<file path="src/rtl/pulse_gap_detector.sv">
// -----------------------------------------------------------------------------
// pulse_gap_detector
//
// Receive-side checker for a serial pulse/gap stream (for example the
// shift_out of a circular shift register pattern generator). The line is
// sampled every clock and the run of 0 samples in front of each rising
// edge is measured. Once that gap repeats LOCK_COUNT times after the
// reference gap, the detector reports lock. Gap changes and over-long
// silences are flagged.
//
// Optional feature macro: PULSEGAP_STICKY_ERR_EN
//   defined   : err_sticky_o latches any mismatch/timeout until reset
//   undefined : err_sticky_o is tied to 0 and no register is built
//
// Parameters
//   GAP_W       width of the gap counter and gap_len_o (saturates at 2**GAP_W-1)
//   LOCK_COUNT  consecutive matches after the reference gap needed for lock (1..15)
//
// Ports
//   clock_i       system clock, rising edge
//   reset_i       synchronous active-high reset
//   serial_in_i   serial pulse stream
//   pulse_seen_o  1-cycle strobe: rising edge of serial_in_i detected
//   gap_len_o     last measured gap (0 samples before the latest edge)
//   gap_valid_o   1-cycle strobe: gap_len_o updated
//   locked_o      level: gap stable for LOCK_COUNT consecutive matches
//   mismatch_o    1-cycle strobe: gap differed from reference in TRACK/LOCKED
//   timeout_o     1-cycle strobe: gap counter saturated with no edge
//   err_sticky_o  sticky error flag (see macro above)
//
// All outputs are registered; strobes appear one cycle after the sample
// that caused them.
// -----------------------------------------------------------------------------
module pulse_gap_detector #(
    parameter int unsigned GAP_W      = 8,
    parameter int unsigned LOCK_COUNT = 3
) (
    input  logic             clock_i,
    input  logic             reset_i,
    input  logic             serial_in_i,
    output logic             pulse_seen_o,
    output logic [GAP_W-1:0] gap_len_o,
    output logic             gap_valid_o,
    output logic             locked_o,
    output logic             mismatch_o,
    output logic             timeout_o,
    output logic             err_sticky_o
);

    typedef enum logic [1:0] {
        ST_IDLE    = 2'd0,
        ST_MEASURE = 2'd1,
        ST_TRACK   = 2'd2,
        ST_LOCKED  = 2'd3
    } state_e;

    localparam logic [GAP_W-1:0] GAP_MAX  = {GAP_W{1'b1}};
    localparam logic [GAP_W-1:0] GAP_ONE  = {{(GAP_W-1){1'b0}}, 1'b1};
    localparam logic [3:0]       LOCK_TGT = 4'(LOCK_COUNT);

    state_e           state_q, state_d;
    logic             s_q;
    logic [GAP_W-1:0] zero_cnt_q, zero_cnt_d;
    logic [GAP_W-1:0] ref_gap_q, ref_gap_d;
    logic [3:0]       match_cnt_q, match_cnt_d;
    logic [GAP_W-1:0] gap_len_q, gap_len_d;
    logic             pulse_seen_q, pulse_seen_d;
    logic             gap_valid_q, gap_valid_d;
    logic             locked_q, locked_d;
    logic             mismatch_q, mismatch_d;
    logic             timeout_q, timeout_d;

    logic             edge_s;
    logic             sat_s;

    // A 1 after a 0 is an edge; s_q clears on reset so a 1 right after reset counts.
    assign edge_s = serial_in_i & ~s_q;
    assign sat_s  = (zero_cnt_q == GAP_MAX);

    // Gap counter: cleared on edge, counts 0 samples, holds on 1 samples and at saturation.
    always_comb begin
        zero_cnt_d = zero_cnt_q;
        if (edge_s) begin
            zero_cnt_d = '0;
        end else if (!serial_in_i && !sat_s) begin
            zero_cnt_d = zero_cnt_q + GAP_ONE;
        end else begin
            zero_cnt_d = zero_cnt_q;
        end
    end

    // FSM next state and registered-output next values.
    always_comb begin
        state_d      = state_q;
        ref_gap_d    = ref_gap_q;
        match_cnt_d  = match_cnt_q;
        gap_len_d    = gap_len_q;
        pulse_seen_d = edge_s;
        gap_valid_d  = 1'b0;
        mismatch_d   = 1'b0;
        timeout_d    = 1'b0;

        case (state_q)
            ST_IDLE: begin
                // IDLE has no reference gap yet and never times out.
                if (edge_s) begin
                    state_d = ST_MEASURE;
                end else begin
                    state_d = ST_IDLE;
                end
            end

            ST_MEASURE: begin
                // The edge takes priority over saturation: a saturated gap is still a gap.
                if (edge_s) begin
                    ref_gap_d   = zero_cnt_q;
                    gap_len_d   = zero_cnt_q;
                    gap_valid_d = 1'b1;
                    match_cnt_d = 4'd0;
                    state_d     = ST_TRACK;
                end else if (sat_s) begin
                    timeout_d = 1'b1;
                    state_d   = ST_IDLE;
                end else begin
                    state_d = ST_MEASURE;
                end
            end

            ST_TRACK: begin
                if (edge_s) begin
                    gap_len_d   = zero_cnt_q;
                    gap_valid_d = 1'b1;
                    if (zero_cnt_q == ref_gap_q) begin
                        match_cnt_d = match_cnt_q + 4'd1;
                        if ((match_cnt_q + 4'd1) >= LOCK_TGT) begin
                            state_d = ST_LOCKED;
                        end else begin
                            state_d = ST_TRACK;
                        end
                    end else begin
                        // New gap becomes the reference; counting restarts from it.
                        mismatch_d  = 1'b1;
                        ref_gap_d   = zero_cnt_q;
                        match_cnt_d = 4'd0;
                        state_d     = ST_TRACK;
                    end
                end else if (sat_s) begin
                    timeout_d = 1'b1;
                    state_d   = ST_IDLE;
                end else begin
                    state_d = ST_TRACK;
                end
            end

            ST_LOCKED: begin
                if (edge_s) begin
                    gap_len_d   = zero_cnt_q;
                    gap_valid_d = 1'b1;
                    if (zero_cnt_q == ref_gap_q) begin
                        state_d = ST_LOCKED;
                    end else begin
                        mismatch_d  = 1'b1;
                        ref_gap_d   = zero_cnt_q;
                        match_cnt_d = 4'd0;
                        state_d     = ST_TRACK;
                    end
                end else if (sat_s) begin
                    timeout_d = 1'b1;
                    state_d   = ST_IDLE;
                end else begin
                    state_d = ST_LOCKED;
                end
            end

            default: begin
                state_d = ST_IDLE;
            end
        endcase

        // Lock is a pure function of the state being entered.
        locked_d = (state_d == ST_LOCKED);
    end

    // State, sampling and output registers with synchronous reset.
    always_ff @(posedge clock_i) begin
        if (reset_i) begin
            state_q      <= ST_IDLE;
            s_q          <= 1'b0;
            zero_cnt_q   <= '0;
            ref_gap_q    <= '0;
            match_cnt_q  <= 4'd0;
            gap_len_q    <= '0;
            pulse_seen_q <= 1'b0;
            gap_valid_q  <= 1'b0;
            locked_q     <= 1'b0;
            mismatch_q   <= 1'b0;
            timeout_q    <= 1'b0;
        end else begin
            state_q      <= state_d;
            s_q          <= serial_in_i;
            zero_cnt_q   <= zero_cnt_d;
            ref_gap_q    <= ref_gap_d;
            match_cnt_q  <= match_cnt_d;
            gap_len_q    <= gap_len_d;
            pulse_seen_q <= pulse_seen_d;
            gap_valid_q  <= gap_valid_d;
            locked_q     <= locked_d;
            mismatch_q   <= mismatch_d;
            timeout_q    <= timeout_d;
        end
    end

    assign pulse_seen_o = pulse_seen_q;
    assign gap_len_o    = gap_len_q;
    assign gap_valid_o  = gap_valid_q;
    assign locked_o     = locked_q;
    assign mismatch_o   = mismatch_q;
    assign timeout_o    = timeout_q;

`ifdef PULSEGAP_STICKY_ERR_EN
    logic err_q;

    // Sticky error: rises together with the first mismatch/timeout strobe, cleared only by reset.
    always_ff @(posedge clock_i) begin
        if (reset_i) begin
            err_q <= 1'b0;
        end else begin
            err_q <= err_q | mismatch_d | timeout_d;
        end
    end

    assign err_sticky_o = err_q;
`else
    assign err_sticky_o = 1'b0;
`endif

endmodule

</file>
<file path="config.mk">
export PLATFORM = asap7
export DESIGN_NAME = pulse_gap_detector
export DESIGN_NICKNAME = d
export VERILOG_FILES = /design/src/rtl/pulse_gap_detector.sv
export SDC_FILE = /design/constraint.sdc
export NUM_CORES = 1
export LEC_CHECK = 0
export BUFFER_PORTS_ARGS = -buffer_cell BUFx3_ASAP7_75t_R
export CORE_ASPECT_RATIO = 1.2
export CORE_MARGIN = 1.5
export CORE_UTILIZATION = 36
export CORNER = TC
export CTS_BUF_LIST = BUFx4_ASAP7_75t_R BUFx8_ASAP7_75t_R BUFx16f_ASAP7_75t_R
export DETAILED_ROUTE_END_ITERATION = 7
export PLACE_DENSITY_LB_ADDON = 0.2
export SYNTH_ARGS = -nofsm -noshare
export SYNTH_HDL_FRONTEND = slang
export SYNTH_SLANG_ARGS = --single-unit
</file>
<file path="constraint.sdc">
# times in ps, capacitances in fF
create_clock -name clock_i -period 705 [get_ports clock_i]
set_input_delay 70.5 -clock clock_i [delete_from_list [all_inputs] [get_ports clock_i]]
set_output_delay 70.5 -clock clock_i [all_outputs]
set_load 10 [all_outputs]
</file>
# After elaboration in Yosys (flattened, before gate mapping)
# Index checks and enable logic that the tools add are counted.
# word_totals
register_bits	36
output_inout_bits	14
wordCells	70
# op_classes
n_addsub	2
order_cmp	1
eq_ne	12
mux	24
bitwise_logic	5
reduce_logical	15
# op_table
cell	n
8-bit two-way mux	3
4-bit two-way mux	5
8-bit case mux with 2 select lines	1
2-bit two-way mux	6
4-bit case mux with 3 select lines	1
2-bit != test, second input constant	5
3-bit OR reduction	3
8-bit by 1-bit adder with 8-bit output, second input constant	1
8-bit == test	1
8-bit == test, second input constant	1
2-bit case mux with 4 select lines	1
1-bit two-way mux	7
2-bit == test, second input constant	3
2-bit OR reduction	3
5-bit AND reduction	1
4-bit by 1-bit adder with 4-bit output, second input constant	1
4-bit by 2-bit greater-or-equal comparator with 1-bit output, second input constant	1
1-bit inverter	4
4-bit AND reduction	1
3-bit nonzero test	1
2-bit by 1-bit == test with 1-bit output, second input constant	1
1-bit logical NOT	2
2-bit logical NOT	1
2-bit by 1-bit != test with 1-bit output, second input constant	1
4 further kinds	4

# Depth between registers and ports, before layout
# Gate-level depths: netlist of run 1.
# depth
ltp_word	7
mapped_depth	7
depth_no_buf	5

# Worst setup path after synthesis of run 1
# No wires, ideal clock.
# synth_timing
kind	register to register
start	register zero_cnt_q[4]
end	register ref_gap_q[4]
arrival_time_ps	253.2
required_ps	684.9
setup_slack_ps	431.7
stages_incl_launch_ff	8
period_less_slack_ps	273.3
path_cell_list	DFFHQNx1 > BUFx12f > XOR2x1 > OR4x1 > OA31x2 > BUFx6f > NAND2x1 > OA211x2
# synth_between
elab_chain_len	3
word_cells_on_any_way	7
cone_classes	eq/ne (2); mux (4); reduce/logical (1)
# synth_lines
item	line	rtl
start, declared	63	logic [GAP_W-1:0] zero_cnt_q, zero_cnt_d;
start signal, assigned	201	zero_cnt_q <= zero_cnt_d;
8-bit == test / 8-bit two-way mux (equally long branches)	133, 159	
2-bit != test (no source line) / 8-bit two-way mux (equally long branches)	-	
4-bit AND reduction (no source line) / 8-bit case mux with 2 select lines (equally long branches)	-	
end signal, assigned	202	ref_gap_q <= ref_gap_d;
end, declared	64	logic [GAP_W-1:0] ref_gap_q, ref_gap_d;
# Several ways; a longest one is shown, not always the timed one. The select of a mux whose other input is x is not followed.
# A chain may end at the register's enable or synchronous reset.

# Worst setup path after layout of run 1
# layout_timing
start	register state_q[1]
end	register ref_gap_q[6]
# layout_between
elab_chain_len	4
word_cells_on_any_way	10
cone_classes	eq/ne (6); mux (1); reduce/logical (3)
# layout_lines
item	line	rtl
start, declared	61	state_e state_q, state_d;
start signal, assigned	199	state_q <= state_d;
2-bit == test	103	case (state_q)
2-bit OR reduction (no source line)	-	
2-bit != test (no source line), or another cell as far along	-	
4-bit AND reduction (no source line)	-	
# Several ways; a longest one is shown, not always the timed one.

==> flow_metrics.tcl, run 1 <==
set metrics [dict create \
    status "finished clean" \
    cp_top_family "simple AND/OR/NAND/NOR gates" \
    cp.arrival_ps 405 \
    setup_ws_ps 351 \
    final_common_cell "DFFHQNx1" \
    post-cts-setup-buffer-count 0 \
    cts-buffers-inserted 5 \
    finalCriticalPeriod_ps 354 \
    ctsResizeCount 0 \
    grtUsageTotal 0.0378 \
    fmaxAchievable_mhz 2820 \
    htreeDepth 2 \
    syn_area_per_cell_um2 0.131 \
    ys_ff_latch 36 \
    slowest_delay_ps 94 \
    fp.dieH_um 12.3 \
    fin_skew_ps 3.95 \
    slowest_stage "AND3x1" \
    endpoint "ref_gap_q[6]$_SDFFE_PP0P_" \
    io_buffer_count 15 \
    worst-path-max-fanout 22 \
    cts.path.max_buffers 2 \
    dieArea_um2 132 \
    vias_per_cell 5.57 \
    grt_max_degree 23 \
    final_cell_mix "DFFHQNx1, INVx1, NAND2x1" \
    cp-startpoint "state_q[1]$_SDFF_PP0_" \
    yosysTopAreaCellShare 0.404 \
    final_cells 272 \
    drc 0 \
    cts.sinks 36 \
    grt_overflow 0 \
    cts.clk_slew.worst_paths_ps 22 \
    insertion_delay_ps 56 \
    coreArea_um2 70.9 \
    hold_viol 0 \
    path_buf_inv 0 \
    area_growth_pct 9.09 \
    drive_above_1_share 0.294 \
    grt_pass1_wl_um 636 \
    syn_area_um2 26.0 \
    ys_seq_area_frac 0.404 \
    cts_tree "built" \
    row_count 34 \
    diodes 0 \
    drt-m2-wl_um 171 \
    fillers 361 \
    cp.depth 5 \
    finalMaxSlewViolations 0 \
    synth_fp_nets 201 \
    yosys-top-cells-area "DFFHQNx1, OA211x2, NAND2x1" \
    gpl.final_weighted_congestion 0.524 \
    rsz0062_at_grt "no" \
    leakagePower_nw 25.1 \
    synth_cell_types 28 \
    synthCells 198 \
    ys_warn_count 1 \
    crit_top_cell "NAND2x1" \
    finalCritPeriodShare 0.502 \
    final_core_util 0.400 \
    hpwl_um 282 \
    routedWlPerCell_um 1.39 \
    root_buffer "BUFx4" \
    worstMarginPinSlew_ps 166 \
    drt-initial-drc-count 39 \
    hold_class "in2reg" \
    start_util 0.367 \
    detail_route.first_pass.iterations 2 \
    hold_start "reset_i" \
    reg2reg_depth 5 \
    vias 1516 \
    critPathRequiredTime_ps 756 \
    first_global_vias 1414 \
    numPlacedInstances 264 \
    pre_cts_ws_ps 355 \
    setup_tns_ps 0 \
    final_nets 206 \
    yosys.area.top_type "DFFHQNx1" \
    r2r_end "ref_gap_q[6]$_SDFFE_PP0P_" \
    peakVddDrop_mv 1.15 \
    relSlewSlack 0.483 \
    wirelength_um 378 \
    reg2reg_slack_ps 351 \
    route.m4.wl_um 25 \
    drtAntennaViolNets 0 \
    startpoint_type "flip-flop" \
    path_class "reg2reg" \
    setup_viol 0 \
    postCtsHoldBufs 0 \
    cellPowerDensity_mw_per_mm2 5190 \
    reg2reg_from "state_q[1]$_SDFF_PP0_" \
    cap_violations 0 \
    die_w_um 10.8 \
    m3_length_um 167 \
    ios 17 \
    crit_path_end_kind "flip-flop" \
    crit_chain "NAND2x1 > AND3x1 > OA31x2 > NAND2x1 > OA211x2" \
]
[final cells by class]
type | count | area (um2) | area share
Clock buffer | 8 | 1.11 | 0.0391
Multi-Input combinational cell | 114 | 12.1 | 0.426
Tie cell | 1 | 0.0437 | 0.00154
Inverter | 30 | 1.31 | 0.0463
Sequential cell | 36 | 10.5 | 0.370
Timing Repair Buffer | 15 | 1.31 | 0.0463
Tap cell | 68 | 1.98 | 0.0700
[cell families (layout without fill, tap and decap cells)]
kind of cell / Yosys count / after routing / synth area share
buf+inv: 47 / 53 / 0.129
xor+xnor: 10 / 10 / 0.0645
flops: 36 / 36 / 0.404
compound gates: 36 / 36 / 0.159
simple gates: 68 / 68 / 0.242
other cells: 1 / 1 / 0.00168
[metal layers]
layer	up-vias	GRT usage	share of wire
M7	-	0	0
M6	0	0	0
M5	0	0.0160	0.037
M4	14	0.0144	0.066
M3	60	0.0687	0.44
M2	797	0.0868	0.45
M1	645	-	-
[stage by stage]
stage	area (um2)	total power [W]	hold slack (ps)
4_1_cts	28.3	0.000148	34.0
6_report	28.3	0.000147	35.3
3_3_place_gp	27.2	0.0000995	71.4
5_1_grt	28.3	0.000151	33.9
2_1_floorplan	26.0	0.0000967	64.8
3_5_place_dp	27.2	0.0000994	72.0
[where the power goes]
group	internal (W)	switching (W)	leakage, nW
combinational	0.0000113	0.0000165	15.7
clock	0.0000296	0.0000206	1.47
sequential	0.0000657	0.00000324	7.97
[synth_stat cells]
cell	count
NAND2x1	25
TIELOx1	1
AOI21x1	3
OA211x2	19
BUFx4f	1
XOR2x2	5
BUFx2	8
BUFx12f	2
BUFx6f	5
AO21x1	6
XOR2x1	5
OA21x2	4
AND4x1	2
NAND3x1	1
OR3x1	8
OAI21x1	2
NOR2x1	6
DFFHQNx1	36
BUFx3	1
NOR3x1	1
AND3x1	8
INVx1	30
AOI211x1	1
OR4x1	7
OR5x1	2
OA31x2	1
OR2x2	3
AND2x2	5
[registers in the layout, summed over array words and instances, names as in the netlist]
name	count
pulse_seen_o	1
state_q	2
s_q	1
ref_gap_q	8
mismatch_o	1
match_cnt_q	4
locked_o	1
gap_len_o	8
zero_cnt_q	8
gap_valid_o	1
timeout_o	1
[worst min-delay path by stage]
stage | to | slack (ps) | depth (start not counted)
floorplan | timeout_o$_SDFF_PP0_ | 65 | 2
global placement | zero_cnt_q[7]$_SDFFE_PP0P_ | 71 | 1
detailed placement | zero_cnt_q[7]$_SDFFE_PP0P_ | 72 | 1
CTS | match_cnt_q[1]$_SDFFE_PP0P_ | 34 | 2
global route | match_cnt_q[1]$_SDFFE_PP0P_ | 34 | 2
finish | match_cnt_q[3]$_SDFFE_PP0P_ | 35 | 2
Note: power is estimated with default switching activity, not from simulation.
==> inputs of run 2 (changes only) <==
clock period = 295 ps   (was 705 ps; I/O delays follow)
==> flow_metrics.tcl, run 2 (same netlist as run 1, synthesis figures left out) <==
set metrics [dict create \
    reg2reg_from "zero_cnt_q[7]$_SDFFE_PP0P_" \
    hold_depth 2 \
    startpoint_type "flip-flop" \
    insertion_delay_ps 54 \
    coreArea_um2 70.9 \
    cts_tree "built" \
    setup_viol 0 \
    cts.sinks 36 \
    hold_viol 0 \
    diodes 0 \
    fmaxAchievable_mhz 3700 \
    final_cell_mix "DFFHQNx1, INVx1, BUFx3" \
    drtAntennaViolNets 0 \
    cp.arrival_ps 313 \
    worst-path-max-fanout 16 \
    cap_violations 0 \
    reg2reg_slack_ps 25 \
    cp-startpoint "zero_cnt_q[7]$_SDFFE_PP0P_" \
    final_core_util 0.411 \
    worstMarginPinSlew_ps 69.2 \
    finalCriticalPeriod_ps 270 \
    postCtsHoldBufs 1 \
    peakVddDrop_mv 2.33 \
    fin_skew_ps 3.00 \
    hold_class "in2reg" \
    path_buf_inv 0 \
    status "finished clean" \
    grt_max_degree 22 \
    ios 17 \
    final_cells 284 \
    numPlacedInstances 275 \
    area_growth_pct 12.2 \
    root_buffer "BUFx4" \
    cp_top_family "compound AO/OA/AOI/OAI gates" \
    drt-m2-wl_um 172 \
    r2r_end "ref_gap_q[5]$_SDFFE_PP0P_" \
    row_count 34 \
    fp.dieH_um 12.3 \
    slowest_stage "DFFHQNx1" \
    detail_route.first_pass.iterations 2 \
    vias 1567 \
    crit_chain "XOR2x2 > OR4x1 > OA31x2 > NAND2x1 > OA211x2" \
    cts.path.max_buffers 2 \
    routedWlPerCell_um 1.35 \
    fillers 386 \
    reg2reg_depth 5 \
    die_w_um 10.8 \
    cellPowerDensity_mw_per_mm2 11400 \
    drt-initial-drc-count 47 \
    hpwl_um 291 \
    power.total_w 0.000332 \
    finalMaxSlewViolations 0 \
    relSlewSlack 0.784 \
    grt_pass1_wl_um 655 \
    setup_tns_ps 0 \
    route.m4.wl_um 22 \
    io_buffer_count 15 \
    rsz0062_at_grt "no" \
    htreeDepth 2 \
    dieArea_um2 132 \
    drc 0 \
    first_global_vias 1435 \
    grt_overflow 0 \
    wirelength_um 383 \
    start_util 0.367 \
    final_nets 218 \
    ctsResizeCount 0 \
    cts-buffers-inserted 5 \
    finalCritPeriodShare 0.916 \
    vias_per_cell 5.52 \
    path_class "reg2reg" \
    critPathRequiredTime_ps 338 \
    crit_path_end_kind "flip-flop" \
    leakagePower_nw 26.8 \
    drive_above_1_share 0.333 \
    min_to "s_q$_SDFF_PP0_" \
    slowest_delay_ps 74 \
    post-cts-setup-buffer-count 0 \
    cts.clk_slew.worst_paths_ps 21 \
    m3_length_um 173 \
    hold_start "serial_in_i" \
    grtUsageTotal 0.0382 \
    gpl.final_weighted_congestion 0.489 \
    final_common_cell "DFFHQNx1" \
    dpl-instance-area_um2 28.2 \
    fin_area_um2 29.2 \
]
[run 2: worst register-to-register path, stage by stage (launching register included)]
cell and delay (ps):
DFFHQNx1 74, XOR2x2 36, OR4x1 48, OA31x2 52, NAND2x1 21, OA211x2 28
[run 2: report_power, final]
| group | leakage, nW | total (W) | internal (W) | switching [W] |
|---|---|---|---|---|
| logic | 17.7 | 0.0000721 | 0.0000291 | 0.0000429 |
| clock network | 1.07 | 0.0000982 | 0.0000538 | 0.0000444 |
| registers | 7.97 | 0.000162 | 0.000157 | 0.00000484 |
[run 2: cell type report]
class / count / area, um2 / area share
clock buffers: 8 / 0.889 / 0.0305
inverters: 30 / 1.31 / 0.0450
multi-input cells: 114 / 12.1 / 0.414
flip-flops and latches: 36 / 10.5 / 0.360
well taps: 68 / 1.98 / 0.0680
tie cells: 1 / 0.0437 / 0.00150
repair buffers: 27 / 2.35 / 0.0805
[run 2: through the flow]
| step | hold slack (ps) | worst slack (ps) |
|---|---|---|
| 2_1_floorplan | 54.8 | 21.7 |
| 3_3_place_gp | 54.8 | 23.8 |
| 3_5_place_dp | 54.3 | 21.8 |
| 6_report | 3.81 | 24.8 |
| 5_1_grt | 2.43 | 15.2 |
| 4_1_cts | 2.63 | 23.6 |
[run 2: how the worst max path moves through the flow]
stage,to,slack (ps),depth (start not counted)
final,ref_gap_q[5]$_SDFFE_PP0P_,25,5
after global routing,ref_gap_q[5]$_SDFFE_PP0P_,15,5
after CTS,ref_gap_q[5]$_SDFFE_PP0P_,24,5
after detailed placement,ref_gap_q[5]$_SDFFE_PP0P_,22,5
after global placement,ref_gap_q[4]$_SDFFE_PP0P_,24,5
after floorplan,ref_gap_q[4]$_SDFFE_PP0P_,22,7
[run 2: metal layers]
metal / part of all wire / vias to the layer above / global-route usage
M7: 0 / - / 0
M6: 0 / 0 / 0
M5: 0.037 / 0 / 0.0172
M4: 0.057 / 12 / 0.0125
M3: 0.45 / 47 / 0.0689
M2: 0.45 / 837 / 0.0889
M1: - / 671 / -
==> inputs of run 3 (changes only) <==
CORE_UTILIZATION = 50   (was 36)
==> flow_metrics.tcl, run 3 (same netlist as run 1, synthesis figures left out) <==
set metrics [dict create \
    insertion_delay_ps 54 \
    hold_class "in2reg" \
    drt-initial-drc-count 28 \
    rsz0062_at_grt "no" \
    worst-path-max-fanout 16 \
    finalCriticalPeriod_ps 279 \
    cts.path.max_buffers 2 \
    fmaxAchievable_mhz 3590 \
    ios 17 \
    leakagePower_nw 26.8 \
    detail_route.first_pass.iterations 3 \
    path_buf_inv 0 \
    wirelength_um 419 \
    hold_viol 0 \
    startpoint_type "flip-flop" \
    final_common_cell "DFFHQNx1" \
    status "finished clean" \
    postCtsHoldBufs 1 \
    drive_above_1_share 0.330 \
    post-cts-setup-buffer-count 0 \
    gpl.final_weighted_congestion 0.501 \
    cp_top_family "compound AO/OA/AOI/OAI gates" \
    layout.area.seq_um2 10.5 \
    dpl-instance-area_um2 27.8 \
    finalCritPeriodShare 0.944 \
    area_growth_pct 10.8 \
    path_class "reg2reg" \
    finalMaxSlewViolations 0 \
    first_global_vias 1544 \
    routedWlPerCell_um 1.55 \
    drc 0 \
    multi_input_area_um2 12.1 \
    fin_area_um2 28.8 \
    row_count 28 \
    fp.dieH_um 10.9 \
    cts.sinks 36 \
    dieArea_um2 104 \
    cts.clk_slew.worst_paths_ps 21 \
    ctsResizeCount 0 \
    cellPowerDensity_mw_per_mm2 11600 \
    cap_violations 0 \
    cts_tree "built" \
    cts-buffers-inserted 5 \
    io_buffer_count 15 \
    vias_per_cell 5.90 \
    crit_chain "XOR2x2 > OR4x1 > OA31x2 > NAND2x1 > OA211x2" \
    vias 1598 \
    final_cell_mix "DFFHQNx1, INVx1, BUFx3" \
    diodes 0 \
    fillers 281 \
    fin_skew_ps 2.80 \
    numPlacedInstances 263 \
    hpwl_um 325 \
    setup_viol 0 \
    start_util 0.526 \
    cp.arrival_ps 321 \
    slowest_delay_ps 76 \
    coreArea_um2 49.4 \
    crit_path_end_kind "flip-flop" \
    drtAntennaViolNets 0 \
    grt_max_degree 22 \
    slowest_stage "DFFHQNx1" \
    grtUsageTotal 0.0521 \
    peakVddDrop_mv 2.06 \
    worstMarginPinSlew_ps 68.8 \
    die_w_um 9.58 \
    final_nets 218 \
    timing.hold.ws_ps 2.95 \
    final_cells 271 \
    relSlewSlack 0.785 \
    grt_pass1_wl_um 695 \
    setup_tns_ps 0 \
    critPathRequiredTime_ps 338 \
    htreeDepth 2 \
    grt_overflow 0 \
    root_buffer "BUFx4" \
]
run 3: per-stage QoR:
stage                     power [W]  utilization  setup slack, ps
after global routing       0.000343        0.583             5.80
after detailed placement   0.000241        0.564             14.5
final                      0.000333        0.583             16.4
after CTS                  0.000335        0.583             17.0
after floorplan            0.000231            -             21.7
after global placement     0.000240        0.564             20.5
run 3: worst paths after layout:
kind                               end                  startpoint  slack [ps]  cells after the start
min                     s_q$_SDFF_PP0_                 serial_in_i           3                      2
min reg2reg       timeout_o$_SDFF_PP0_       state_q[0]$_SDFF_PP0_          70                      2
max reg2reg  ref_gap_q[4]$_SDFFE_PP0P_  zero_cnt_q[7]$_SDFFE_PP0P_          16                      5
max          ref_gap_q[4]$_SDFFE_PP0P_  zero_cnt_q[7]$_SDFFE_PP0P_          16                      5
run 3: layout make-up:
cell class | count | area share
timing repair buffer | 27 | 0.0816
multi-input combinational | 114 | 0.420
inverter | 30 | 0.0456
tie | 1 | 0.00152
tap | 56 | 0.0567
clock buffer | 7 | 0.0299
sequential | 36 | 0.365
run 3: where the power goes:
group / switching, W / internal [W]
registers: 0.00000491 / 0.000157
clock network: 0.0000451 / 0.0000532
logic: 0.0000434 / 0.0000291
total: 0.0000935 / 0.000240
run 3: metal layers:
layer / wire length (um) / global-route usage / up-vias / part of all wire
M1: - / - / 668 / -
M2: 156 / 0.102 / 868 / 0.37
M3: 233 / 0.115 / 46 / 0.56
M4: 19 / 0.0176 / 16 / 0.045
M5: 10 / 0.0157 / 0 / 0.024
M6: 0 / 0 / 0 / 0
M7: 0 / 0 / - / 0
